This design was run with a modified .lib file in place of the original IHP SG13G2 PDK's. Gate delays, capacitances and power were changed (see the excerpt below), so these are not the results of the original IHP SG13G2. The PDK's .lef, .gds and wire RC files are unchanged.

$ cat config.mk
export PLATFORM = ihp-sg13g2
export DESIGN_NAME = push_debounce
export DESIGN_NICKNAME = d
export VERILOG_FILES = /design/src/rtl/push_debounce_pkg.sv /design/src/rtl/push_debounce_channel.sv /design/src/rtl/push_debounce.sv
export SDC_FILE = /design/constraint.sdc
export NUM_CORES = 1
export LEC_CHECK = 0
export ABC_AREA = 1
export ABC_CLOCK_PERIOD_IN_PS = 2700
export BUFFER_PORTS_ARGS = -buffer_cell sg13g2_buf_4
export CAP_MARGIN = 20
export CORE_ASPECT_RATIO = 1.25
export CORE_MARGIN = 25
export CORE_UTILIZATION = 41
export DETAILED_ROUTE_END_ITERATION = 8
export GPL_ROUTABILITY_DRIVEN = 0
export HOLD_SLACK_MARGIN = 0.02
export LIB_FILES = /design/modified/sg13g2_stdcell_typ_1p20V_25C.lib
export PLACE_DENSITY = 0.68
export SYNTH_ARGS = -nofsm -noshare
export SYNTH_HDL_FRONTEND = slang
export SYNTH_SLANG_ARGS = --single-unit
$ cat constraint.sdc
create_clock -name clk -period 2.7 [get_ports clk]
set_input_delay 0.405 -clock clk [delete_from_list [all_inputs] [get_ports clk]]
set_output_delay 0.405 -clock clk [all_outputs]
set_load 0.02 [all_outputs]
$ cat src/rtl/push_debounce_pkg.sv
// push_debounce_pkg
//   Shared definitions for the push-button conditioner:
//     - btn_state_e : per-channel debounce FSM state
//     - btn_evt_t   : per-channel registered outputs (level + strobes)
//     - DEF_*       : default timing constants for a 50 MHz clock
//     - cnt_width() : width of the qualification / repeat counters
package push_debounce_pkg;

  // 10 ms debounce, 500 ms first repeat, 100 ms repeat period at 50 MHz.
  localparam int DEF_N_BTN           = 4;
  localparam int DEF_DEBOUNCE_CYCLES = 500_000;
  localparam int DEF_REPEAT_DELAY    = 25_000_000;
  localparam int DEF_REPEAT_PERIOD   = 5_000_000;

  typedef enum logic [1:0] {
    IDLE_LOW  = 2'd0,
    WAIT_HIGH = 2'd1,
    IDLE_HIGH = 2'd2,
    WAIT_LOW  = 2'd3
  } btn_state_e;

  // Per-channel response bundle. 'rel' rather than 'release' because the
  // latter is a reserved word.
  typedef struct packed {
    logic lvl;
    logic press;
    logic rel;
  } btn_evt_t;

  // Counters only ever count up to (limit-1) and are compared for equality,
  // so $clog2 of the largest limit plus one bit of headroom is always enough.
  function automatic int cnt_width(input int a, input int b, input int c);
    int m;
    m = a;
    if (b > m) m = b;
    if (c > m) m = c;
    return $clog2(m) + 1;
  endfunction

endpackage

$ cat src/rtl/push_debounce_channel.sv
// debounce_channel
//   One button channel: 2-flop synchroniser, 4-state debounce FSM with a
//   qualification counter, registered level and press/release strobes.
//   Optional auto-repeat of press strobes while held (BTN_AUTOREPEAT_EN).
//
//   Ports:
//     clk    in   system clock
//     rst    in   synchronous active-high reset
//     noisy  in   raw asynchronous button level, 1 = pressed
//     evt    out  registered {lvl, press, rel}
//
//   Macro BTN_AUTOREPEAT_EN: when defined, IDLE_HIGH runs a repeat counter
//   that issues extra press strobes REPEAT_DELAY cycles after entry and then
//   every REPEAT_PERIOD cycles. When undefined no repeat logic exists.
module debounce_channel
  import push_debounce_pkg::*;
#(
  parameter int DEBOUNCE_CYCLES = DEF_DEBOUNCE_CYCLES,
  parameter int REPEAT_DELAY    = DEF_REPEAT_DELAY,
  parameter int REPEAT_PERIOD   = DEF_REPEAT_PERIOD,
  parameter int CW              = cnt_width(DEBOUNCE_CYCLES, REPEAT_DELAY,
                                            REPEAT_PERIOD)
) (
  input  logic     clk,
  input  logic     rst,
  input  logic     noisy,
  output btn_evt_t evt
);

  localparam logic [CW-1:0] DB_LAST = CW'(DEBOUNCE_CYCLES - 1);

  logic [1:0]    sync_q;
  logic          s;
  btn_state_e    state, state_n;
  logic [CW-1:0] cnt, cnt_n;
  logic          lvl_n, press_n, rel_n;
  logic          rep_fire;

  // sync_q[0] may go metastable; only sync_q[1] feeds any decision.
  assign s = sync_q[1];

  // ---------------------------------------------------------------- FSM
  always_comb begin
    state_n = state;
    cnt_n   = cnt;
    lvl_n   = evt.lvl;
    press_n = 1'b0;
    rel_n   = 1'b0;
    case (state)
      IDLE_LOW: begin
        if (s) begin
          state_n = WAIT_HIGH;
          cnt_n   = '0;
        end
      end
      WAIT_HIGH: begin
        if (!s) begin
          // bounce: fall back, level untouched, qualification restarts
          state_n = IDLE_LOW;
          cnt_n   = '0;
        end else if (cnt == DB_LAST) begin
          state_n = IDLE_HIGH;
          cnt_n   = '0;
          lvl_n   = 1'b1;
          press_n = 1'b1;
        end else begin
          cnt_n = cnt + CW'(1);
        end
      end
      IDLE_HIGH: begin
        if (!s) begin
          state_n = WAIT_LOW;
          cnt_n   = '0;
        end
      end
      WAIT_LOW: begin
        if (s) begin
          state_n = IDLE_HIGH;
          cnt_n   = '0;
        end else if (cnt == DB_LAST) begin
          state_n = IDLE_LOW;
          cnt_n   = '0;
          lvl_n   = 1'b0;
          rel_n   = 1'b1;
        end else begin
          cnt_n = cnt + CW'(1);
        end
      end
      default: begin
        state_n = IDLE_LOW;
        cnt_n   = '0;
      end
    endcase
  end

  always_ff @(posedge clk) begin
    if (rst) begin
      sync_q <= '0;
      state  <= IDLE_LOW;
      cnt    <= '0;
      evt    <= '0;
    end else begin
      sync_q    <= {sync_q[0], noisy};
      state     <= state_n;
      cnt       <= cnt_n;
      evt.lvl   <= lvl_n;
      // repeat strobes only fire while staying in IDLE_HIGH, so they can
      // never collide with a qualification or a release strobe
      evt.press <= press_n | rep_fire;
      evt.rel   <= rel_n;
    end
  end

  // --------------------------------------------------------- auto-repeat
`ifdef BTN_AUTOREPEAT_EN
  localparam logic [CW-1:0] RD_LAST = CW'(REPEAT_DELAY - 1);
  localparam logic [CW-1:0] RP_LAST = CW'(REPEAT_PERIOD - 1);

  logic [CW-1:0] rcnt, rcnt_n;
  logic          rep_armed, rep_armed_n;  // first delay elapsed

  // Counter only advances on cycles that stay in IDLE_HIGH; any entry into
  // IDLE_HIGH (from either WAIT state) therefore starts from zero with the
  // long initial delay, and leaving for WAIT_LOW clears it.
  always_comb begin
    rcnt_n      = '0;
    rep_armed_n = 1'b0;
    rep_fire    = 1'b0;
    if (state == IDLE_HIGH && s) begin
      rep_armed_n = rep_armed;
      if (rcnt == (rep_armed ? RP_LAST : RD_LAST)) begin
        rep_fire    = 1'b1;
        rcnt_n      = '0;
        rep_armed_n = 1'b1;
      end else begin
        rcnt_n = rcnt + CW'(1);
      end
    end
  end

  always_ff @(posedge clk) begin
    if (rst) begin
      rcnt      <= '0;
      rep_armed <= 1'b0;
    end else begin
      rcnt      <= rcnt_n;
      rep_armed <= rep_armed_n;
    end
  end
`else
  assign rep_fire = 1'b0;
`endif

endmodule

$ cat src/rtl/push_debounce.sv
// push_debounce
//   N_BTN-channel push-button conditioner for the VGA pixel path. Each
//   channel is an independent debounce_channel instance; outputs are
//   registered inside the channels.
//
//   Ports:
//     clk            in   [1]      system clock
//     rst            in   [1]      synchronous active-high reset
//     noisy          in   [N_BTN]  raw button levels, 1 = pressed
//     clean          out  [N_BTN]  debounced levels
//     press_pulse    out  [N_BTN]  1-cycle strobe per accepted press
//                                  (plus auto-repeats when enabled)
//     release_pulse  out  [N_BTN]  1-cycle strobe per accepted release
//
//   Macro BTN_AUTOREPEAT_EN enables auto-repeat press strobes.
module push_debounce
  import push_debounce_pkg::*;
#(
  parameter int N_BTN           = DEF_N_BTN,
  parameter int DEBOUNCE_CYCLES = DEF_DEBOUNCE_CYCLES,
  parameter int REPEAT_DELAY    = DEF_REPEAT_DELAY,
  parameter int REPEAT_PERIOD   = DEF_REPEAT_PERIOD
) (
  input  logic             clk,
  input  logic             rst,
  input  logic [N_BTN-1:0] noisy,
  output logic [N_BTN-1:0] clean,
  output logic [N_BTN-1:0] press_pulse,
  output logic [N_BTN-1:0] release_pulse
);

  localparam int CW = cnt_width(DEBOUNCE_CYCLES, REPEAT_DELAY, REPEAT_PERIOD);

  btn_evt_t [N_BTN-1:0] evt;

  for (genvar i = 0; i < N_BTN; i++) begin : g_ch
    debounce_channel #(
      .DEBOUNCE_CYCLES (DEBOUNCE_CYCLES),
      .REPEAT_DELAY    (REPEAT_DELAY),
      .REPEAT_PERIOD   (REPEAT_PERIOD),
      .CW              (CW)
    ) u_ch (
      .clk   (clk),
      .rst   (rst),
      .noisy (noisy[i]),
      .evt   (evt[i])
    );

    assign clean[i]         = evt[i].lvl;
    assign press_pulse[i]   = evt[i].press;
    assign release_pulse[i] = evt[i].rel;
  end

endmodule

$ cat ihp-sg13g2_excerpts/config.mk
# Excerpt of ihp-sg13g2/config.mk
# The design's config.mk overrides what is set with ?=.
export DONT_USE_CELLS += \
sg13g2_lgcp_1 \
sg13g2_sighold \
sg13g2_slgcp_1 \
sg13g2_dfrbp_2
export IO_PLACER_V ?= Metal2
export IO_PLACER_H ?= Metal3
export CORE_MARGIN ?= 17.5
export PLACE_DENSITY ?= 0.65
export MIN_ROUTING_LAYER    ?= Metal2
export MAX_ROUTING_LAYER    ?= Metal5
$ cat ihp-sg13g2_excerpts/tech.lef
# Excerpt of ihp-sg13g2/lef/sg13g2_tech.lef
LAYER Metal2
  TYPE ROUTING ;
  DIRECTION VERTICAL ;
  PITCH 0.48 ;
  WIDTH 0.20 ;
END Metal2
LAYER Metal3
  TYPE ROUTING ;
  DIRECTION HORIZONTAL ;
  PITCH 0.42 ;
  WIDTH 0.20 ;
END Metal3
LAYER Metal4
  TYPE ROUTING ;
  DIRECTION VERTICAL ;
  PITCH 0.48 ;
  WIDTH 0.20 ;
END Metal4
LAYER Metal5
  TYPE ROUTING ;
  DIRECTION HORIZONTAL ;
  PITCH 0.42 ;
  WIDTH 0.20 ;
END Metal5
# Excerpt of ihp-sg13g2/lef/sg13g2_stdcell.lef
SITE CoreSite
  CLASS CORE ;
  SIZE 0.48 BY 3.78 ;
END CoreSite
$ cat ihp-sg13g2_excerpts/setRC.tcl
# Excerpt of ihp-sg13g2/setRC.tcl
# Resistance in kohm and capacitance in pF, per um of wire. Final timing uses extracted values instead.
set_layer_rc -layer Metal2 -resistance 2.53519E-03 -capacitance 1.69121E-04
set_layer_rc -layer Metal3 -resistance 1.54329E-03 -capacitance 1.82832E-04
set_layer_rc -layer Metal4 -resistance 6.31424E-04 -capacitance 1.66454E-04
set_layer_rc -layer Metal5 -resistance 6.84051E-04 -capacitance 8.57431E-05
set_wire_rc -signal -resistance 2.07259E-03 -capacitance 1.73072E-04
set_wire_rc -clock -resistance 2.48603E-03 -capacitance 1.44812E-04
$ cat ihp-sg13g2_excerpts/modified/cells.lib
/* modified .lib: these are not the original PDK's values */
/* Excerpt of the modified library that the flow read. It holds, for a selection of cell families,
   the type with the most instances after synthesis of the first run. Some cells of the worst setup
   path after synthesis of the first run are included. Delay tables are given for some arcs of that
   path, cut to the rows and columns near its slews and loads. The other tables are samples, cut to
   their first index points. Everything else is left out. */
/* /design/modified/sg13g2_stdcell_typ_1p20V_25C.lib (modified) */
library (sg13g2_stdcell_typ_1p20V_25C) {
  delay_model : table_lookup;
  capacitive_load_unit (1,pf);
  leakage_power_unit : "1pW";
  time_unit : "1ns";
  voltage_unit : "1V";
  nom_voltage : 1.2;
  power_lut_template (POWER_7x7ds1) {
    variable_1 : input_transition_time;
    variable_2 : total_output_net_capacitance;
  }
  lu_table_template (TIMING_DELAY_7x7ds1) {
    variable_1 : input_net_transition;
    variable_2 : total_output_net_capacitance;
  }
  power_lut_template (passive_POWER_7x1ds1) {
    variable_1 : input_transition_time;
  }
  cell (sg13g2_a21oi_1) {
    area : 9.072;
    cell_leakage_power : 92.7264;
    pin (Y) {
      direction : "output";
      function : "!((A1*A2)+B1)";
      max_capacitance : 0.3;
      timing () {
        related_pin : "A1";
        timing_sense : negative_unate;
        timing_type : combinational;
        cell_rise (TIMING_DELAY_7x7ds1) {
          index_1 ("0.0186, 0.0966, 0.174");
          index_2 ("0.001, 0.0234");
          values ( \
            "0.0694271, 0.26448", \
            "0.107519, 0.31252", \
            "0.12837, 0.352909" \
          );
        }
      }
    }
    pin (A1) {
      direction : "input";
      capacitance : 0.00301392;
    }
    pin (A2) {
      direction : "input";
      capacitance : 0.00304949;
    }
    pin (B1) {
      direction : "input";
      capacitance : 0.00287829;
    }
  }
  cell (sg13g2_and3_1) {
    area : 12.7008;
    cell_leakage_power : 212.66;
    pin (X) {
      direction : "output";
      function : "(A*B*C)";
      max_capacitance : 0.3;
      timing () {
        related_pin : "A";
        timing_sense : positive_unate;
        timing_type : combinational;
        cell_rise (TIMING_DELAY_7x7ds1) {
          index_1 ("0.0186, 0.0966");
          index_2 ("0.001, 0.0234, 0.039");
          values ( \
            "0.108779, 0.200265, 0.25346", \
            "0.147257, 0.23936, 0.292903" \
          );
        }
      }
    }
    pin (A) {
      direction : "input";
      capacitance : 0.00190179;
    }
    pin (B) {
      direction : "input";
      capacitance : 0.00188581;
    }
    pin (C) {
      direction : "input";
      capacitance : 0.00189186;
    }
  }
  cell (sg13g2_buf_1) {
    area : 7.2576;
    cell_leakage_power : 162.166;
    pin (X) {
      direction : "output";
      function : "A";
      max_capacitance : 0.3;
    }
    pin (A) {
      direction : "input";
      capacitance : 0.00151647;
    }
  }
  cell (sg13g2_buf_4) {
    area : 14.5152;
    pin (X) {
      direction : "output";
      function : "A";
      max_capacitance : 1.2;
      timing () {
        related_pin : "A";
        timing_sense : positive_unate;
        timing_type : combinational;
        cell_fall (TIMING_DELAY_7x7ds1) {
          index_1 ("0.0186, 0.0966");
          index_2 ("0.001, 0.0936");
          values ( \
            "0.0855491, 0.173505", \
            "0.136788, 0.226125" \
          );
        }
      }
    }
    pin (A) {
      direction : "input";
      capacitance : 0.00248044;
    }
  }
  cell (sg13g2_dfrbpq_1) {
    area : 48.9888;
    cell_leakage_power : 398.202;
    pin (Q) {
      direction : "output";
      function : "IQ";
      max_capacitance : 0.3;
      timing () {
        related_pin : "CLK";
        timing_sense : non_unate;
        timing_type : rising_edge;
        cell_rise (TIMING_DELAY_7x7ds1) {
          index_1 ("0.0186, 0.0966");
          index_2 ("0.001, 0.0234");
          values ( \
            "0.165691, 0.234849", \
            "0.205516, 0.275284" \
          );
        }
      }
    }
    pin (CLK) {
      direction : "input";
      capacitance : 0.00227114;
      internal_power () {
        rise_power (passive_POWER_7x1ds1) {
          index_1 ("0.0186, 0.0966, 0.174");
          values ( \
            "0.00950025, 0.00916803, 0.00919073" \
          );
        }
      }
    }
    pin (D) {
      direction : "input";
      capacitance : 0.00116409;
    }
    pin (RESET_B) {
      direction : "input";
      capacitance : 0.00417106;
    }
    ff (IQ,IQN) {
      clear : "RESET_B'";
      clocked_on : "CLK";
      next_state : "D";
    }
  }
  cell (sg13g2_inv_1) {
    area : 5.4432;
    cell_leakage_power : 61.7431;
    pin (Y) {
      direction : "output";
      function : "!(A)";
      max_capacitance : 0.3;
      internal_power () {
        related_pin : "A";
        rise_power (POWER_7x7ds1) {
          index_1 ("0.0186, 0.0966, 0.174");
          index_2 ("0.001, 0.0234");
          values ( \
            "0.00192833, 0.00247971", \
            "0.00192776, 0.00217278", \
            "0.00216078, 0.00210204" \
          );
        }
      }
    }
    pin (A) {
      direction : "input";
      capacitance : 0.00226529;
    }
  }
  cell (sg13g2_inv_2) {
    area : 7.2576;
    pin (Y) {
      direction : "output";
      function : "!(A)";
      max_capacitance : 0.6;
      timing () {
        related_pin : "A";
        timing_sense : negative_unate;
        timing_type : combinational;
        cell_fall (TIMING_DELAY_7x7ds1) {
          index_1 ("0.0186, 0.0966, 0.174");
          index_2 ("0.001, 0.0468");
          values ( \
            "0.0216285, 0.0895836", \
            "0.0427726, 0.146561", \
            "0.0537028, 0.188987" \
          );
        }
      }
    }
    pin (A) {
      direction : "input";
      capacitance : 0.00448316;
    }
  }
  cell (sg13g2_nand2_1) {
    area : 7.2576;
    cell_leakage_power : 67.4338;
    pin (Y) {
      direction : "output";
      function : "!(A*B)";
      max_capacitance : 0.3;
    }
    pin (A) {
      direction : "input";
      capacitance : 0.00202015;
    }
    pin (B) {
      direction : "input";
      capacitance : 0.00208468;
    }
  }
  cell (sg13g2_nand3_1) {
    area : 9.072;
    pin (Y) {
      direction : "output";
      function : "!(A*B*C)";
      max_capacitance : 0.3;
      timing () {
        related_pin : "A";
        timing_sense : negative_unate;
        timing_type : combinational;
        cell_fall (TIMING_DELAY_7x7ds1) {
          index_1 ("0.0186, 0.0966, 0.174");
          index_2 ("0.001, 0.0234, 0.039");
          values ( \
            "0.0566692, 0.232513, 0.352565", \
            "0.0895526, 0.280034, 0.400769", \
            "0.110467, 0.325504, 0.448628" \
          );
        }
      }
    }
    pin (A) {
      direction : "input";
      capacitance : 0.00201584;
    }
    pin (B) {
      direction : "input";
      capacitance : 0.00210664;
    }
    pin (C) {
      direction : "input";
      capacitance : 0.00208542;
    }
  }
  cell (sg13g2_nor2_1) {
    area : 7.2576;
    cell_leakage_power : 74.6312;
    pin (Y) {
      direction : "output";
      function : "!(A+B)";
      max_capacitance : 0.3;
      timing () {
        related_pin : "B";
        timing_sense : negative_unate;
        timing_type : combinational;
        cell_rise (TIMING_DELAY_7x7ds1) {
          index_1 ("0.0186, 0.0966");
          index_2 ("0.001, 0.0234");
          values ( \
            "0.0315449, 0.149417", \
            "0.0519033, 0.180837" \
          );
        }
      }
      internal_power () {
        related_pin : "B";
        rise_power (POWER_7x7ds1) {
          index_1 ("0.0186, 0.0966");
          index_2 ("0.001, 0.0234");
          values ( \
            "0.00287702, 0.00341514", \
            "0.00276958, 0.0030889" \
          );
        }
      }
    }
    pin (A) {
      direction : "input";
      capacitance : 0.00310149;
    }
    pin (B) {
      direction : "input";
      capacitance : 0.00297744;
    }
  }
  cell (sg13g2_nor2b_2) {
    area : 12.7008;
    pin (Y) {
      direction : "output";
      function : "!(A+!B_N)";
      max_capacitance : 0.6;
      timing () {
        related_pin : "A";
        timing_sense : negative_unate;
        timing_type : combinational;
        cell_rise (TIMING_DELAY_7x7ds1) {
          index_1 ("0.0186, 0.0966");
          index_2 ("0.001, 0.0468");
          values ( \
            "0.0273425, 0.148557", \
            "0.0456617, 0.179996" \
          );
        }
      }
    }
    pin (A) {
      direction : "input";
      capacitance : 0.00578508;
    }
    pin (B_N) {
      direction : "input";
      capacitance : 0.00273408;
    }
  }
  cell (sg13g2_nor3_2) {
    area : 16.3296;
    pin (Y) {
      direction : "output";
      function : "!(A+B+C)";
      max_capacitance : 0.6;
      timing () {
        related_pin : "C";
        timing_sense : negative_unate;
        timing_type : combinational;
        cell_rise (TIMING_DELAY_7x7ds1) {
          index_1 ("0.0186, 0.0966, 0.174");
          index_2 ("0.001, 0.0468");
          values ( \
            "0.0412051, 0.225638", \
            "0.0618794, 0.251727", \
            "0.0745741, 0.278969" \
          );
        }
      }
    }
    pin (A) {
      direction : "input";
      capacitance : 0.00587488;
    }
    pin (B) {
      direction : "input";
      capacitance : 0.00586684;
    }
    pin (C) {
      direction : "input";
      capacitance : 0.00568329;
    }
  }
  cell (sg13g2_o21ai_1) {
    area : 9.072;
    cell_leakage_power : 188.694;
    pin (Y) {
      direction : "output";
      function : "!((A1+A2)*B1)";
      max_capacitance : 0.3;
      timing () {
        related_pin : "A1";
        timing_sense : negative_unate;
        timing_type : combinational;
        cell_rise (TIMING_DELAY_7x7ds1) {
          index_1 ("0.0186, 0.0966");
          index_2 ("0.001, 0.0234");
          values ( \
            "0.0929097, 0.310842", \
            "0.132534, 0.355884" \
          );
        }
      }
    }
    pin (A1) {
      direction : "input";
      capacitance : 0.00236009;
    }
    pin (A2) {
      direction : "input";
      capacitance : 0.00233842;
    }
    pin (B1) {
      direction : "input";
      capacitance : 0.00224674;
    }
  }
  cell (sg13g2_tiehi) {
    area : 7.2576;
    cell_leakage_power : 56.3241;
    pin (L_HI) {
      direction : "output";
      function : "1";
    }
  }
  cell (sg13g2_xnor2_1) {
    area : 14.5152;
    cell_leakage_power : 169.447;
    pin (Y) {
      direction : "output";
      function : "!(A^B)";
      max_capacitance : 0.3;
      timing () {
        related_pin : "A";
        timing_sense : non_unate;
        timing_type : combinational;
        cell_rise (TIMING_DELAY_7x7ds1) {
          index_1 ("0.0186, 0.0966");
          index_2 ("0.001, 0.0234");
          values ( \
            "0.0489565, 0.167773", \
            "0.073744, 0.196725" \
          );
        }
      }
    }
    pin (A) {
      direction : "input";
      capacitance : 0.00528448;
    }
    pin (B) {
      direction : "input";
      capacitance : 0.00478301;
    }
  }
}
The following results are with the modified .lib, not the original.
# Word-level counts from Yosys, hierarchy flattened
# Cells that the tools add are included.
[totals]
register_bits = 132
input_bits = 6
out_inout_bits = 12
elab_cells = 192
[classes]
addsub = 4
n_eq_ne = 48
muxes = 76
bitwise = 12
reduce_logical = 28
[op_table]
columns = ["operator", "n"]
rows = [
  ["26-bit 2-to-1 mux", 20],
  ["26-bit case mux with 4 select lines", 4],
  ["26-bit by 1-bit adder with 26-bit output (second input constant)", 4],
  ["26-bit by 19-bit == test with 1-bit output (second input constant)", 4],
  ["2-bit 2-to-1 mux", 24],
  ["2-bit by 1-bit != test with 1-bit output (second input constant)", 16],
  ["2-bit case mux with 4 select lines", 4],
  ["3-bit OR reduction", 8],
  ["1-bit 2-to-1 mux", 20],
  ["5-bit AND reduction", 4],
  ["2-bit == test (second input constant)", 8],
  ["2-bit != test (second input constant)", 8],
  ["4-bit AND reduction", 4],
  ["3-bit by 1-bit != test with 1-bit output (second input constant)", 4],
  ["3-bit != test (second input constant)", 4],
  ["1-bit inverter", 12],
  ["2-bit by 1-bit == test with 1-bit output (second input constant)", 4],
  ["2-bit zero test", 4],
  ["1-bit case mux with 2 select lines", 4],
  ["2-bit AND reduction", 4],
  ["2-bit nonzero test", 4],
]

# Logic depth before layout (Yosys ltp)
# Gate-level depths: netlist of the first run.
[logic_depth]
word_depth = 4
mapped_depth = 18

# Modules after synthesis
# From an unflattened synthesis of the first run, not the netlist that was laid out.
[hier_totals]
cells_unflattened = 900
hier_area_um2 = 12912.0
[modules_own_cells]
columns = ["module", "n_inst", "cells_per_inst", "area_each_um2", "seq_area_each_um2"]
rows = [
  ["debounce_channel at g_ch[0].u_ch ...", 2, 235, 3298.4, 1616.6],
  ["debounce_channel at g_ch[1].u_ch", 1, 215, 3164.0, 1616.6],
  ["debounce_channel at g_ch[3].u_ch", 1, 215, 3151.1, 1616.6],
]

# Least setup slack after synthesis of the first run
# No wires, ideal clock.
[synth_timing]
path_type = "reg2reg"
from = "register g_ch[0].u_ch.cnt[0]"
to = "register g_ch[0].u_ch.cnt[25]"
arrival_time_ns = 1.789
required_time_ns = 2.575
setup_slack_ns = 0.786
stages_incl_launch_ff = 19
synth_period_minus_slack_ns = 1.914
path_cell_list = "dfrbpq_1 buf_8 nand2_2 nor4_2 nand3_1 buf_4 nor3_2 nand3_1 buf_4 nor3_2 nand3_1 buf_4 nor3_2 nand3_1 nor3_2 nor2b_1 nor2b_2 inv_2 nor2_1"
[synth_between]
elab_chain_cells = 4
elab_cells_between_ends = 6
[synth_lines]
columns = ["element", "line_no", "text"]
rows = [
  ["start: declaration", "push_debounce_channel.sv:35", "logic [CW-1:0] cnt, cnt_n;"],
  ["start signal: assignment", "push_debounce_channel.sv:105", "cnt <= cnt_n;"],
  ["26-bit by 1-bit adder with 26-bit output / 26-bit by 19-bit == test with 1-bit output (equally long branches)", "--", ""],
  ["26-bit 2-to-1 mux *", "push_debounce_channel.sv:61, push_debounce_channel.sv:80", ""],
  ["26-bit 2-to-1 mux, on equally long branches", "push_debounce_channel.sv:77, push_debounce_channel.sv:57", ""],
  ["26-bit case mux with 4 select lines *", "push_debounce_channel.sv:49", "case (state)"],
]
# Every way passes the cells marked *; elsewhere a longest branch is shown, timed or not.
# A chain may end at the register's enable or synchronous reset.

# Worst setup path after layout of the first run
# Same ends and word-level chain as after synthesis.

# The excerpt's cells in the synthesized netlist of the first run
[synth_cells_by_type]
columns = ["lib_cell", "n", "area_um2"]
rows = [
  ["nor2_1", 165, 1197.5],
  ["dfrbpq_1", 132, 6466.5],
  ["inv_1", 112, 609.6],
  ["a21oi_1", 58, 526.2],
  ["nand2_1", 49, 355.6],
  ["buf_1", 44, 319.3],
  ["nand3_1", 26, 235.9],
  ["xnor2_1", 11, 159.7],
  ["o21ai_1", 11, 99.8],
  ["nor3_2", 9, 147.0],
  ["nor2b_2", 5, 63.5],
  ["buf_4", 3, 43.5],
  ["and3_1", 2, 25.4],
  ["inv_2", 1, 7.3],
  ["tiehi", 1, 7.3],
  ["types not in the excerpt (17)", 236, 2400.7],
  ["all cells", 865, 12664.8],
]

# Worst setup path after synthesis of the first run, arc by arc
# No wires, ideal clock.
[synth_launch]
path_type = "reg2reg"
launch_clk_at_ns = 0.0000
[synth_arcs]
columns = ["lib_cell", "arc", "edge_in_out", "input_transition_ns", "load_cap_pF", "arc_delay_ns", "out_arrival_ns"]
rows = [
  ["dfrbpq_1", "CLK -> Q", "rise -> rise", 0.0000, 0.0058, 0.1711, 0.1711],
  ["buf_8", "A -> X", "rise -> rise", 0.0379, 0.0131, 0.0958, 0.2669],
  ["nand2_2", "A -> Y", "rise -> fall", 0.0289, 0.0165, 0.0845, 0.3515],
  ["nor4_2", "D -> Y", "fall -> rise", 0.0815, 0.0103, 0.1233, 0.4748],
  ["nand3_1", "A -> Y", "rise -> fall", 0.1355, 0.0024, 0.1125, 0.5873],
  ["buf_4", "A -> X", "fall -> fall", 0.0840, 0.0136, 0.1407, 0.7280],
  ["nor3_2", "C -> Y", "fall -> rise", 0.0380, 0.0073, 0.0720, 0.8000],
  ["nand3_1", "A -> Y", "rise -> fall", 0.0753, 0.0024, 0.0920, 0.8920],
  ["buf_4", "A -> X", "fall -> fall", 0.0706, 0.0134, 0.1316, 1.0236],
  ["nor3_2", "C -> Y", "fall -> rise", 0.0371, 0.0068, 0.0696, 1.0932],
  ["nand3_1", "A -> Y", "rise -> fall", 0.0726, 0.0024, 0.0909, 1.1840],
  ["buf_4", "A -> X", "fall -> fall", 0.0700, 0.0126, 0.1305, 1.3145],
  ["nor3_2", "C -> Y", "fall -> rise", 0.0364, 0.0089, 0.0779, 1.3924],
  ["nand3_1", "A -> Y", "rise -> fall", 0.0834, 0.0113, 0.1704, 1.5628],
  ["nor3_2", "C -> Y", "fall -> rise", 0.1583, 0.0031, 0.0810, 1.6438],
  ["nor2b_1", "A -> Y", "rise -> fall", 0.0694, 0.0056, 0.0443, 1.6881],
  ["nor2b_2", "A -> Y", "fall -> rise", 0.0307, 0.0046, 0.0398, 1.7279],
  ["inv_2", "A -> Y", "rise -> fall", 0.0349, 0.0029, 0.0292, 1.7570],
  ["nor2_1", "B -> Y", "fall -> rise", 0.0173, 0.0012, 0.0320, 1.7891],
]
[synth_capture]
arrival_time_ns = 1.7891
required_time_ns = 2.5753
setup_slack_ns = 0.7862

The following results are with the modified .lib, not the original.
==> flow_metrics.tcl, run 1 <==
set metrics [dict create \
    status "complete, but fails checks" \
    failed_checks "max-fanout violations" \
    slew_headroom 0.773 \
    path_max_fanout 5 \
    clk_pin_slew_ns 0.03 \
    grt_setup_unrepaired "no" \
    critical_path_required_ns 3.04 \
    cp.arrival_ns 2.60 \
    r2r-start "g_ch[0].u_ch.cnt[0]$_SDFFE_PP0P_" \
    std_cell_rows 51 \
    cts_resized 0 \
    synth_seq_area_share 0.511 \
    min_path_type "in -> reg" \
    core_um2 30200 \
    die-area_um2 51100 \
    firstDrtPassIters 4 \
    wl_metal3_um 7900 \
    period_needed_ns 2.27 \
    critical_path_class "reg -> reg" \
    tns_ns 0 \
    cp_cell_sequence "nand2_2 > nor4_2 > nand3_1 > nor3_2 > nand3_1 > nor3_2 > nand3_1 > nor3_2 > nand3_1 > nor2_1 > nor2_1 > nor3_1 > nor2_1" \
    pwr-share-comb 0.032 \
    vias 5757 \
    area_delta_synth_final_pct 20.1 \
    cts_tree "done" \
    drv_fanout 1 \
    drt_iter0_markers 235 \
    fin_crit_sh 0.839 \
    detail_route.wl_per_cell_um 18.3 \
    slew_violations 0 \
    ys_seq_elements 132 \
    ant_nets 0 \
    antenna_found_initial 0 \
    yosys_warnings 1 \
    critPathMostFrequentCell "nand3_1" \
    dp_hpwl_um 14300 \
    netlist_top_cells_area "dfrbpq_1 (51%), nor2_1 (9.5%), nor3_1 (6.7%), inv_1 (4.8%), a21oi_1 (4.2%)" \
    synth_top_area_share 0.511 \
    powerDensity_nw_per_um2 287 \
    cts_setup_buffers 0 \
    min_from "noisy[3]" \
    ctsHoldBuffers 0 \
    cts_buffers 49 \
    synth_most_common_cell "nor2_1" \
    cp-startpoint "g_ch[0].u_ch.cnt[0]$_SDFFE_PP0P_" \
    avgSynthCellArea_um2 14.6 \
    io_buffers 17 \
    synth-main-ff-cell "dfrbpq_1" \
    hold_viol 0 \
    ys_types 32 \
    drt-total-wl_um 19200 \
    clock_latency_ns 0.46 \
    die_x_um 207 \
    tapCellCount 0 \
    nFillCells 1761 \
    seqCellArea_um2 6470 \
    power.switching_w 0.000680 \
    power.share.sequential 0.526 \
    dr_wl_metal4_um 723 \
    switching_share 0.156 \
    cp_slowest_cell "nand3_1" \
    multiInputGateArea_um2 5120 \
    final_nets 1054 \
    grt_pass1_wl_um 32300 \
    finalClockSkew_ns 0.0109 \
    max_stage_delay_ns 0.28 \
    internal_power_w 0.00368 \
    cts_num_sinks 132 \
    p_total_w 0.00436 \
    ios 18 \
    synth_top_area_cell "dfrbpq_1" \
    viasPerCell 5.48 \
    cts_max_level 5 \
    drc 0 \
    cts-root-buf "buf_8" \
    drive_gt1_frac 0.0943 \
    clock.fmax_mhz 441 \
    leakage_nw 983 \
    drt-metal2-wl_um 10600 \
    netlist_instances 865 \
    start_kind "register" \
    ir_worst_vdd_mv 2.48 \
    setup_viol 0 \
    grtUsageTotal 0.0523 \
    grt_max_degree 17 \
    tightestPinTransition_ns 0.569 \
    die_h_um 247 \
    initial_core_util 0.420 \
    diodes 0 \
    grt_pass1_vias 5716 \
    netlist_top_cells_count "nor2_1 (165), dfrbpq_1 (132), inv_1 (112)" \
    max-clock-path-buffers 3 \
    p_clk_frac 0.442 \
    syn_area_um2 12700 \
    overflow 0 \
    endpoint_kind "register" \
    drv_cap 0 \
]
[final cells by class]
type                            instances  area share
Clock buffer                           49      0.0989
Clock inverter                          4     0.00143
Inverter                              114      0.0413
Multi-Input combinational cell        565       0.336
Sequential cell                       132       0.425
Tie cell                              132      0.0630
Timing Repair Buffer                   54      0.0339
[logic make-up after synthesis]
logic type | after synthesis | synth area share
AND/OR/NAND/NOR | 439 | 0.301
buffers and inverters | 167 | 0.0848
flip-flops | 132 | 0.511
AO/OA/AOI/OAI | 114 | 0.0890
XOR/XNOR | 12 | 0.0138
other | 1 | 0.000573
[cell usage in the layout, fill, tap and decap left out, drive strengths merged, types with 7 or more instances in the layout]
| cell | count |
|---|---|
| a21oi | 58 |
| a22oi | 41 |
| nand2 | 60 |
| nor3 | 102 |
| dfrbpq | 132 |
| tiehi | 132 |
| nor2b | 44 |
| nor2 | 167 |
| nand4 | 7 |
| nor4 | 26 |
| inv | 118 |
| o21ai | 11 |
| xnor2 | 11 |
| nand3 | 26 |
| buf | 103 |
[through the flow]
| stage | cells | util | hold WS [ns] | setup slack, ns | instance area, um^2 |
|---|---|---|---|---|---|
| final | 1050 | 0.504 | 0.113 | 0.434 | 15200 |
| after global routing | 1050 | 0.504 | 0.0683 | 0.173 | 15200 |
| after CTS | 1050 | 0.504 | 0.0872 | 0.448 | 15200 |
| after detailed placement | 997 | 0.454 | 0.254 | 0.474 | 13700 |
| after global placement | 997 | 0.454 | 0.251 | 0.524 | 13700 |
| after floorplan | 996 | - | 0.250 | 0.786 | 13600 |
[worst max-delay path: cells and delay by family, from the launching register on]
kind / cells / cell delay (ns)
flip-flops: 1 / 0.22
AND/OR/NAND/NOR: 13 / 1.93
[flip-flops by register name, indices dropped and copies added, names as in the netlist]
register	cells
g_ch.u_ch.cnt	104
g_ch.u_ch.evt	12
g_ch.u_ch.state	8
g_ch.u_ch.sync_q	8
[power by group through the flow]
stage | combinational [W] | clock, W | sequential (W)
after global routing | 0.000162 | 0.00206 | 0.00229
after global placement | 0.000139 | 0 | 0.00232
after detailed placement | 0.000139 | 0 | 0.00232
after CTS | 0.000140 | 0.00196 | 0.00229
after floorplan | 0.000111 | 0 | 0.00231
final | 0.000142 | 0.00193 | 0.00229
[final timing paths]
path | endpoint | slack, ns | cells past startpoint
setup / recovery | g_ch[0].u_ch.cnt[25]$_SDFFE_PP0P_ | 0.43 | 13
hold / removal | g_ch[3].u_ch.sync_q[0]$_SDFF_PP0_ | 0.11 | 2
setup reg to reg | g_ch[0].u_ch.cnt[25]$_SDFFE_PP0P_ | 0.43 | 13
hold reg to reg | g_ch[0].u_ch.sync_q[1]$_SDFF_PP0_ | 0.26 | 1
[metal layers]
layer / vias to the layer above / GRT usage / part of all wire
Metal1: 3179 / - / -
Metal5: - / 0 / 0
Metal2: 2468 / 0.132 / 0.55
Metal3: 110 / 0.0804 / 0.41
Metal4: 0 / 0.00162 / 0.038
Note: power is estimated with default switching activity, not from simulation.
==> run 2: changes to the inputs <==
--- a/config.mk
+++ b/config.mk
@@ -6,7 +6,7 @@
 export NUM_CORES = 1
 export LEC_CHECK = 0
 export ABC_AREA = 1
-export ABC_CLOCK_PERIOD_IN_PS = 2700
+export ABC_CLOCK_PERIOD_IN_PS = 2300
 export BUFFER_PORTS_ARGS = -buffer_cell sg13g2_buf_4
 export CAP_MARGIN = 20
 export CORE_ASPECT_RATIO = 1.25
==> constraint.sdc (replaced) <==
create_clock -name clk -period 2.3 [get_ports clk]
set_input_delay 0.345 -clock clk [delete_from_list [all_inputs] [get_ports clk]]
set_output_delay 0.345 -clock clk [all_outputs]
set_load 0.02 [all_outputs]
The following results are with the modified .lib, not the original.
==> run 2 against run 1 <==
The flow still finishes with violations (max-fanout violations). Cell area is 0.91% higher. Final cell count up 1.4%. Utilization grew 0.46 points. Fmax rose by 8.6%. Hold slack got worse by 0.053 ns. Total power rose by 17%. Sequential share of layout area decreased by 0.38 points. Register-to-register slack got worse by 0.22 ns. Clock skew down 0.0041 ns. Global-route usage rose by 0.22 points. Clock power grew 17%. Via count rose by 0.85%. Critical path type unchanged. Largest power group unchanged. Highest routed layer is now Metal5.
==> flow_metrics.tcl, run 2 (same netlist as run 1, synthesis figures left out) <==
set metrics [dict create \
    status "complete, but fails checks" \
    failed_checks "max-fanout violations" \
    min_path_type "in -> reg" \
    cp.arrival_ns 2.42 \
    final_nets 1069 \
    area_delta_synth_final_pct 21.2 \
    start_kind "register" \
    ios 18 \
    powerDensity_nw_per_um2 333 \
    antenna_found_initial 0 \
    period_needed_ns 2.09 \
    cts_num_sinks 132 \
    viasPerCell 5.45 \
    cp_slowest_cell "dfrbpq_1" \
    path_max_fanout 5 \
    overflow 0 \
    r2r-start "g_ch[3].u_ch.cnt[0]$_SDFFE_PP0P_" \
    critical_path_required_ns 2.63 \
    min_from "noisy[2]" \
    std_cell_rows 51 \
    max-clock-path-buffers 3 \
    cts-root-buf "buf_8" \
    cts_buffers 49 \
    initial_core_util 0.420 \
    mostFrequentLayoutCell "nor2_1" \
    dp_hpwl_um 14700 \
    vias 5806 \
    holdPathEnd "g_ch[2].u_ch.sync_q[0]$_SDFF_PP0_" \
    critPathMostFrequentCell "nand2_2" \
    io_buffers 17 \
    grt_max_degree 17 \
    grt_pass1_wl_um 33600 \
    detail_route.wl_per_cell_um 18.7 \
    top_regs "g_ch.u_ch.cnt (104), g_ch.u_ch.evt (12)" \
    r2r_slack_ns 0.21 \
    clk_pin_slew_ns 0.03 \
    largest-register "g_ch.u_ch.cnt" \
    p_clk_frac 0.440 \
    clock_latency_ns 0.46 \
    drv_cap 0 \
    drive_gt1_frac 0.0958 \
    firstDrtPassIters 5 \
    internal_power_w 0.00432 \
    drc 0 \
    tightestPinTransition_ns 0.595 \
    die_h_um 247 \
    max_stage_delay_ns 0.22 \
    endpoint_kind "register" \
    cp_cell_sequence "nand2_2 > nor2b_2 > nand3_1 > nor3_2 > nand2_2 > nor3_2 > nand2_2 > nor2b_2 > nand2_2 > nor2_2 > nand3_1 > buf_1 > nor3_1 > xnor2_1 > nor2_1 > nor2b_1 > nor2_1" \
    rr_worst_depth 17 \
    most-common-layout-cells "nor2_1 (165), dfrbpq_1 (132), tiehi (132), inv_1 (116), nor3_1 (92)" \
    diodes 0 \
    power.share.sequential 0.527 \
    ir_worst_vdd_mv 4.40 \
    grt_pass1_vias 5833 \
    fin_crit_sh 0.907 \
    holdWs_ns 0.0592 \
    tapCellCount 0 \
    hold_path_depth 2 \
    ant_nets 0 \
    drt-total-wl_um 19900 \
    grtUsageTotal 0.0545 \
    critical_path_class "reg -> reg" \
    drv_fanout 1 \
    clock.fmax_mhz 479 \
    cts_tree "done" \
    pwr-share-comb 0.033 \
    reg2reg_to "g_ch[3].u_ch.cnt[25]$_SDFFE_PP0P_" \
    final_util 0.509 \
    cts_max_level 5 \
    slew_violations 0 \
    tns_ns 0 \
    finalClockSkew_ns 0.00682 \
    slew_headroom 0.763 \
    die-area_um2 51100 \
    drt_iter0_markers 349 \
    hold_viol 0 \
    largest_reg_flops 104 \
    switching_share 0.154 \
    die_x_um 207 \
    core_um2 30200 \
    leakage_nw 977 \
    setup_viol 0 \
    power.switching_w 0.000786 \
    p_total_w 0.00511 \
]
run 2: power by group through the flow:
stage	Sequential (W)	Clock, W	Combinational (W)
after detailed placement	0.00272	0	0.000162
after global placement	0.00272	0	0.000163
after global routing	0.00269	0.00241	0.000194
final	0.00269	0.00225	0.000168
after CTS	0.00269	0.00229	0.000166
after floorplan	0.00271	0	0.000131
run 2: through the flow:
step | setup slack (ns) | cells | cell area (um^2)
finish | 0.214 | 1065 | 15300
global route | -0.0301 | 1065 | 15300
CTS | 0.0864 | 1057 | 15300
detailed placement | 0.137 | 1002 | 13700
global placement | 0.222 | 1002 | 13700
floorplan | 0.386 | 996 | 13600
run 2: worst max-delay path: cells and delay by family (launching register included):
kind / cells / cell delay (ns)
and+or+nand+nor: 15 / 1.50
buffers and inverters: 1 / 0.14
DFF: 1 / 0.22
xor gates and xnor gates: 1 / 0.11
run 2: final cells by class:
class / instances / area (um^2)
clock buffer: 49 / 1500
tie: 132 / 958
clock inverter: 4 / 21.8
fill: 1763 / 14800
inverter: 114 / 628
sequential: 132 / 6470
multi-input combinational: 565 / 5130
timing repair buffer: 69 / 646
run 2: worst max path at each step:
stage                                     start                                 to  depth (start not counted)
2_1_floorplan  g_ch[0].u_ch.cnt[0]$_SDFFE_PP0P_  g_ch[0].u_ch.cnt[25]$_SDFFE_PP0P_                         18
3_3_place_gp   g_ch[1].u_ch.cnt[0]$_SDFFE_PP0P_  g_ch[1].u_ch.cnt[25]$_SDFFE_PP0P_                         13
3_5_place_dp   g_ch[1].u_ch.cnt[0]$_SDFFE_PP0P_  g_ch[1].u_ch.cnt[25]$_SDFFE_PP0P_                         13
4_1_cts        g_ch[3].u_ch.cnt[0]$_SDFFE_PP0P_  g_ch[3].u_ch.cnt[25]$_SDFFE_PP0P_                         16
5_1_grt        g_ch[3].u_ch.cnt[0]$_SDFFE_PP0P_  g_ch[3].u_ch.cnt[25]$_SDFFE_PP0P_                         17
6_report       g_ch[3].u_ch.cnt[0]$_SDFFE_PP0P_  g_ch[3].u_ch.cnt[25]$_SDFFE_PP0P_                         17
run 2: per-layer routing:
layer,routed length (um),vias to the layer above,GRT usage,part of all wire
Metal3,7990,104,0.0807,0.40
Metal2,11200,2487,0.141,0.56
Metal5,26,-,0,0.0013
Metal4,652,3,0.00196,0.033
Metal1,-,3212,-,-
run 2: repair_timing:
item / CTS / global route
setup endpoints to repair: 0 / 15
gates resized for setup: 0 / 2
setup buffers: 0 / 8
endpoints found under the hold margin: 2 / 0
hold buffers: 2 / 0
==> run 3: changes to the inputs <==
--- a/config.mk
+++ b/config.mk
@@ -16,7 +16,7 @@
 export GPL_ROUTABILITY_DRIVEN = 0
 export HOLD_SLACK_MARGIN = 0.02
 export LIB_FILES = /design/modified/sg13g2_stdcell_typ_1p20V_25C.lib
-export PLACE_DENSITY = 0.68
+export PLACE_DENSITY = 0.63
 export SYNTH_ARGS = -nofsm -noshare
 export SYNTH_HDL_FRONTEND = slang
 export SYNTH_SLANG_ARGS = --single-unit
The following results are with the modified .lib, not the original.
==> run 3 against run 2 <==
The flow still finishes with violations (max-fanout violations). Routed wire length grew 0.68%. First-iteration DRC count down 23%. Combinational power hardly changed. Sequential power about the same. Register-to-register slack lost 0.07 ns. Clock skew fell by 0.00058 ns. Final cell count rose by 1.5%. Global-route usage about the same. Critical endpoint is now g_ch[2].u_ch.cnt[21]$_SDFFE_PP0P_. Largest power group unchanged.
==> flow_metrics.tcl, run 3 (same netlist as run 1, synthesis figures left out) <==
set metrics [dict create \
    status "complete, but fails checks" \
    failed_checks "max-fanout violations" \
    critPathMostFrequentCell "nand3_1" \
    die-area_um2 51100 \
    clk_pin_slew_ns 0.03 \
    clock.fmax_mhz 464 \
    initial_core_util 0.420 \
    cts_buffers 49 \
    cp-startpoint "g_ch[2].u_ch.cnt[0]$_SDFFE_PP0P_" \
    fin_ws_ns 0.147 \
    dp_hpwl_um 14800 \
    diodes 0 \
    die_h_um 247 \
    start_kind "register" \
    grtUsageTotal 0.0547 \
    slew_headroom 0.802 \
    area_delta_synth_final_pct 22.2 \
    io_buffers 17 \
    max-clock-path-buffers 3 \
    place_ws_ns 0.104 \
    fin_cells 1081 \
    multiInputGateArea_um2 5130 \
    placed_cells 1006 \
    std_cell_rows 51 \
    reg2reg_to "g_ch[2].u_ch.cnt[21]$_SDFFE_PP0P_" \
    ant_nets 0 \
    path_delay_family "simple AND/OR/NAND/NOR gates" \
    die_x_um 207 \
    core_um2 30200 \
    slew_violations 0 \
    r2r-start "g_ch[2].u_ch.cnt[0]$_SDFFE_PP0P_" \
    path_max_fanout 4 \
    cts_tree "done" \
    cts_max_level 5 \
    grt_max_degree 17 \
    crit_cells 13 \
    seqCellArea_um2 6470 \
    detail_route.wl_per_cell_um 18.5 \
    setup_viol 0 \
    placed_area_um2 13800 \
    tapCellCount 0 \
    drt_iter0_markers 269 \
    leakage_nw 964 \
    drv_cap 0 \
    cp-endpoint "g_ch[2].u_ch.cnt[21]$_SDFFE_PP0P_" \
    drive_gt1_frac 0.0953 \
    cp.arrival_ns 2.48 \
    tightestPinTransition_ns 0.495 \
    viasPerCell 5.40 \
    critical_path_required_ns 2.63 \
    top_regs "g_ch.u_ch.cnt (104), g_ch.u_ch.evt (12)" \
    finalClockSkew_ns 0.00624 \
    cts_num_sinks 132 \
    nFillCells 1782 \
    cp_slowest_cell "nand3_1" \
    clock_latency_ns 0.46 \
    fin_crit_sh 0.936 \
    ir_worst_vdd_mv 8.27 \
    min_path_type "in -> reg" \
    firstDrtPassIters 4 \
    largest-register "g_ch.u_ch.cnt" \
    critical_path_class "reg -> reg" \
    final_nets 1085 \
    largest_reg_flops 104 \
    period_needed_ns 2.15 \
    vias 5835 \
    mostFrequentLayoutCell "nor2_1" \
    endpoint_kind "register" \
    drv_fanout 1 \
    overflow 0 \
    most-common-layout-cells "nor2_1 (165), dfrbpq_1 (132), tiehi (132), inv_1 (116), nor3_1 (92)" \
    grt_pass1_vias 5672 \
    cp_num_buf_inv 1 \
    grt_setup_unrepaired "yes" \
    rr_worst_depth 13 \
    r2r_slack_ns 0.15 \
    drt-total-wl_um 20000 \
    powerDensity_nw_per_um2 330 \
    drc 0 \
    cts-root-buf "buf_8" \
    max_stage_delay_ns 0.25 \
    ios 18 \
    grt_pass1_wl_um 33400 \
    antenna_found_initial 0 \
    cp_cell_sequence "nand2_2 > nor2b_1 > nand2_1 > nor2b_2 > nand3_1 > nor4_2 > buf_1 > nand3_1 > nor4_1 > nand3_1 > a21oi_1 > nor2b_1 > nor3_1" \
    design_area_um2 15500 \
    p_total_w 0.00511 \
    hold_viol 0 \
]
==> run 3: changes by cell type in the layout (fill, tap and decap cells not counted), sizes merged <==
cell	change
buf	+15
dlygate4sd3	+1
==> run 3: how the worst min path moves through the flow <==
| stage | startpoint | to | slack, ns | cells past startpoint |
|---|---|---|---|---|
| 3_5_place_dp | g_ch[0].u_ch.sync_q[0]$_SDFF_PP0_ | g_ch[0].u_ch.sync_q[1]$_SDFF_PP0_ | 0.25 | 1 |
| 3_3_place_gp | g_ch[0].u_ch.sync_q[0]$_SDFF_PP0_ | g_ch[0].u_ch.sync_q[1]$_SDFF_PP0_ | 0.25 | 1 |
| 5_1_grt | noisy[3] | g_ch[3].u_ch.sync_q[0]$_SDFF_PP0_ | 0.03 | 2 |
| 4_1_cts | noisy[0] | g_ch[0].u_ch.sync_q[0]$_SDFF_PP0_ | 0.02 | 2 |
| 6_report | noisy[3] | g_ch[3].u_ch.sync_q[0]$_SDFF_PP0_ | 0.06 | 2 |
| 2_1_floorplan | g_ch[0].u_ch.sync_q[0]$_SDFF_PP0_ | g_ch[0].u_ch.sync_q[1]$_SDFF_PP0_ | 0.25 | 1 |
==> run 3: repair_timing <==
| action | 4_1_cts | 5_1_grt |
|---|---|---|
| resized for setup | 0 | 2 |
| setup endpoints to repair | 0 | 18 |
| hold buffers | 0 | 3 |
| hold endpoints to repair | 0 | 3 |
| setup buffers | 0 | 19 |
==> run 3: worst register-to-register path: stages, from the launching register on <==
cell and delay, ns:
dfrbpq_1 0.22, nand2_2 0.09, nor2b_1 0.07, nand2_1 0.11, nor2b_2 0.09, nand3_1 0.15
nor4_2 0.16, buf_1 0.14, nand3_1 0.17, nor4_1 0.22, nand3_1 0.25, a21oi_1 0.21
nor2b_1 0.12, nor3_1 0.03
==> run 3: per-stage QoR <==
stage          utilization  TNS (ns)  hold WS [ns]
3_3_place_gp         0.456         0         0.253
5_1_grt              0.513    -0.499        0.0263
3_5_place_dp         0.456         0         0.253
2_1_floorplan            -         0         0.250
4_1_cts              0.506         0        0.0211
6_report             0.513         0        0.0569
==> run 3: layer usage <==
| layer | up-vias | GRT usage | wire (um) |
|---|---|---|---|
| Metal5 | - | 0 | 0 |
| Metal4 | 0 | 0 | 316 |
| Metal3 | 63 | 0.0790 | 7870 |
| Metal2 | 2521 | 0.146 | 11900 |
| Metal1 | 3251 | - | - |
==> run 3: final cells by class <==
type | instances | share of cell area
clock inverter | 4 | 0.00141
tie | 132 | 0.0619
timing repair buffer | 85 | 0.0498
clock buffer | 49 | 0.0972
inverter | 114 | 0.0406
sequential | 132 | 0.418
multi-input combinational | 565 | 0.331
==> run 3: where the power goes <==
group,internal [W],total (W),switching [W]
sequential,0.00268,0.00269,0.00000645
clock,0.00159,0.00225,0.000661
combinational,0.0000486,0.000170,0.000122
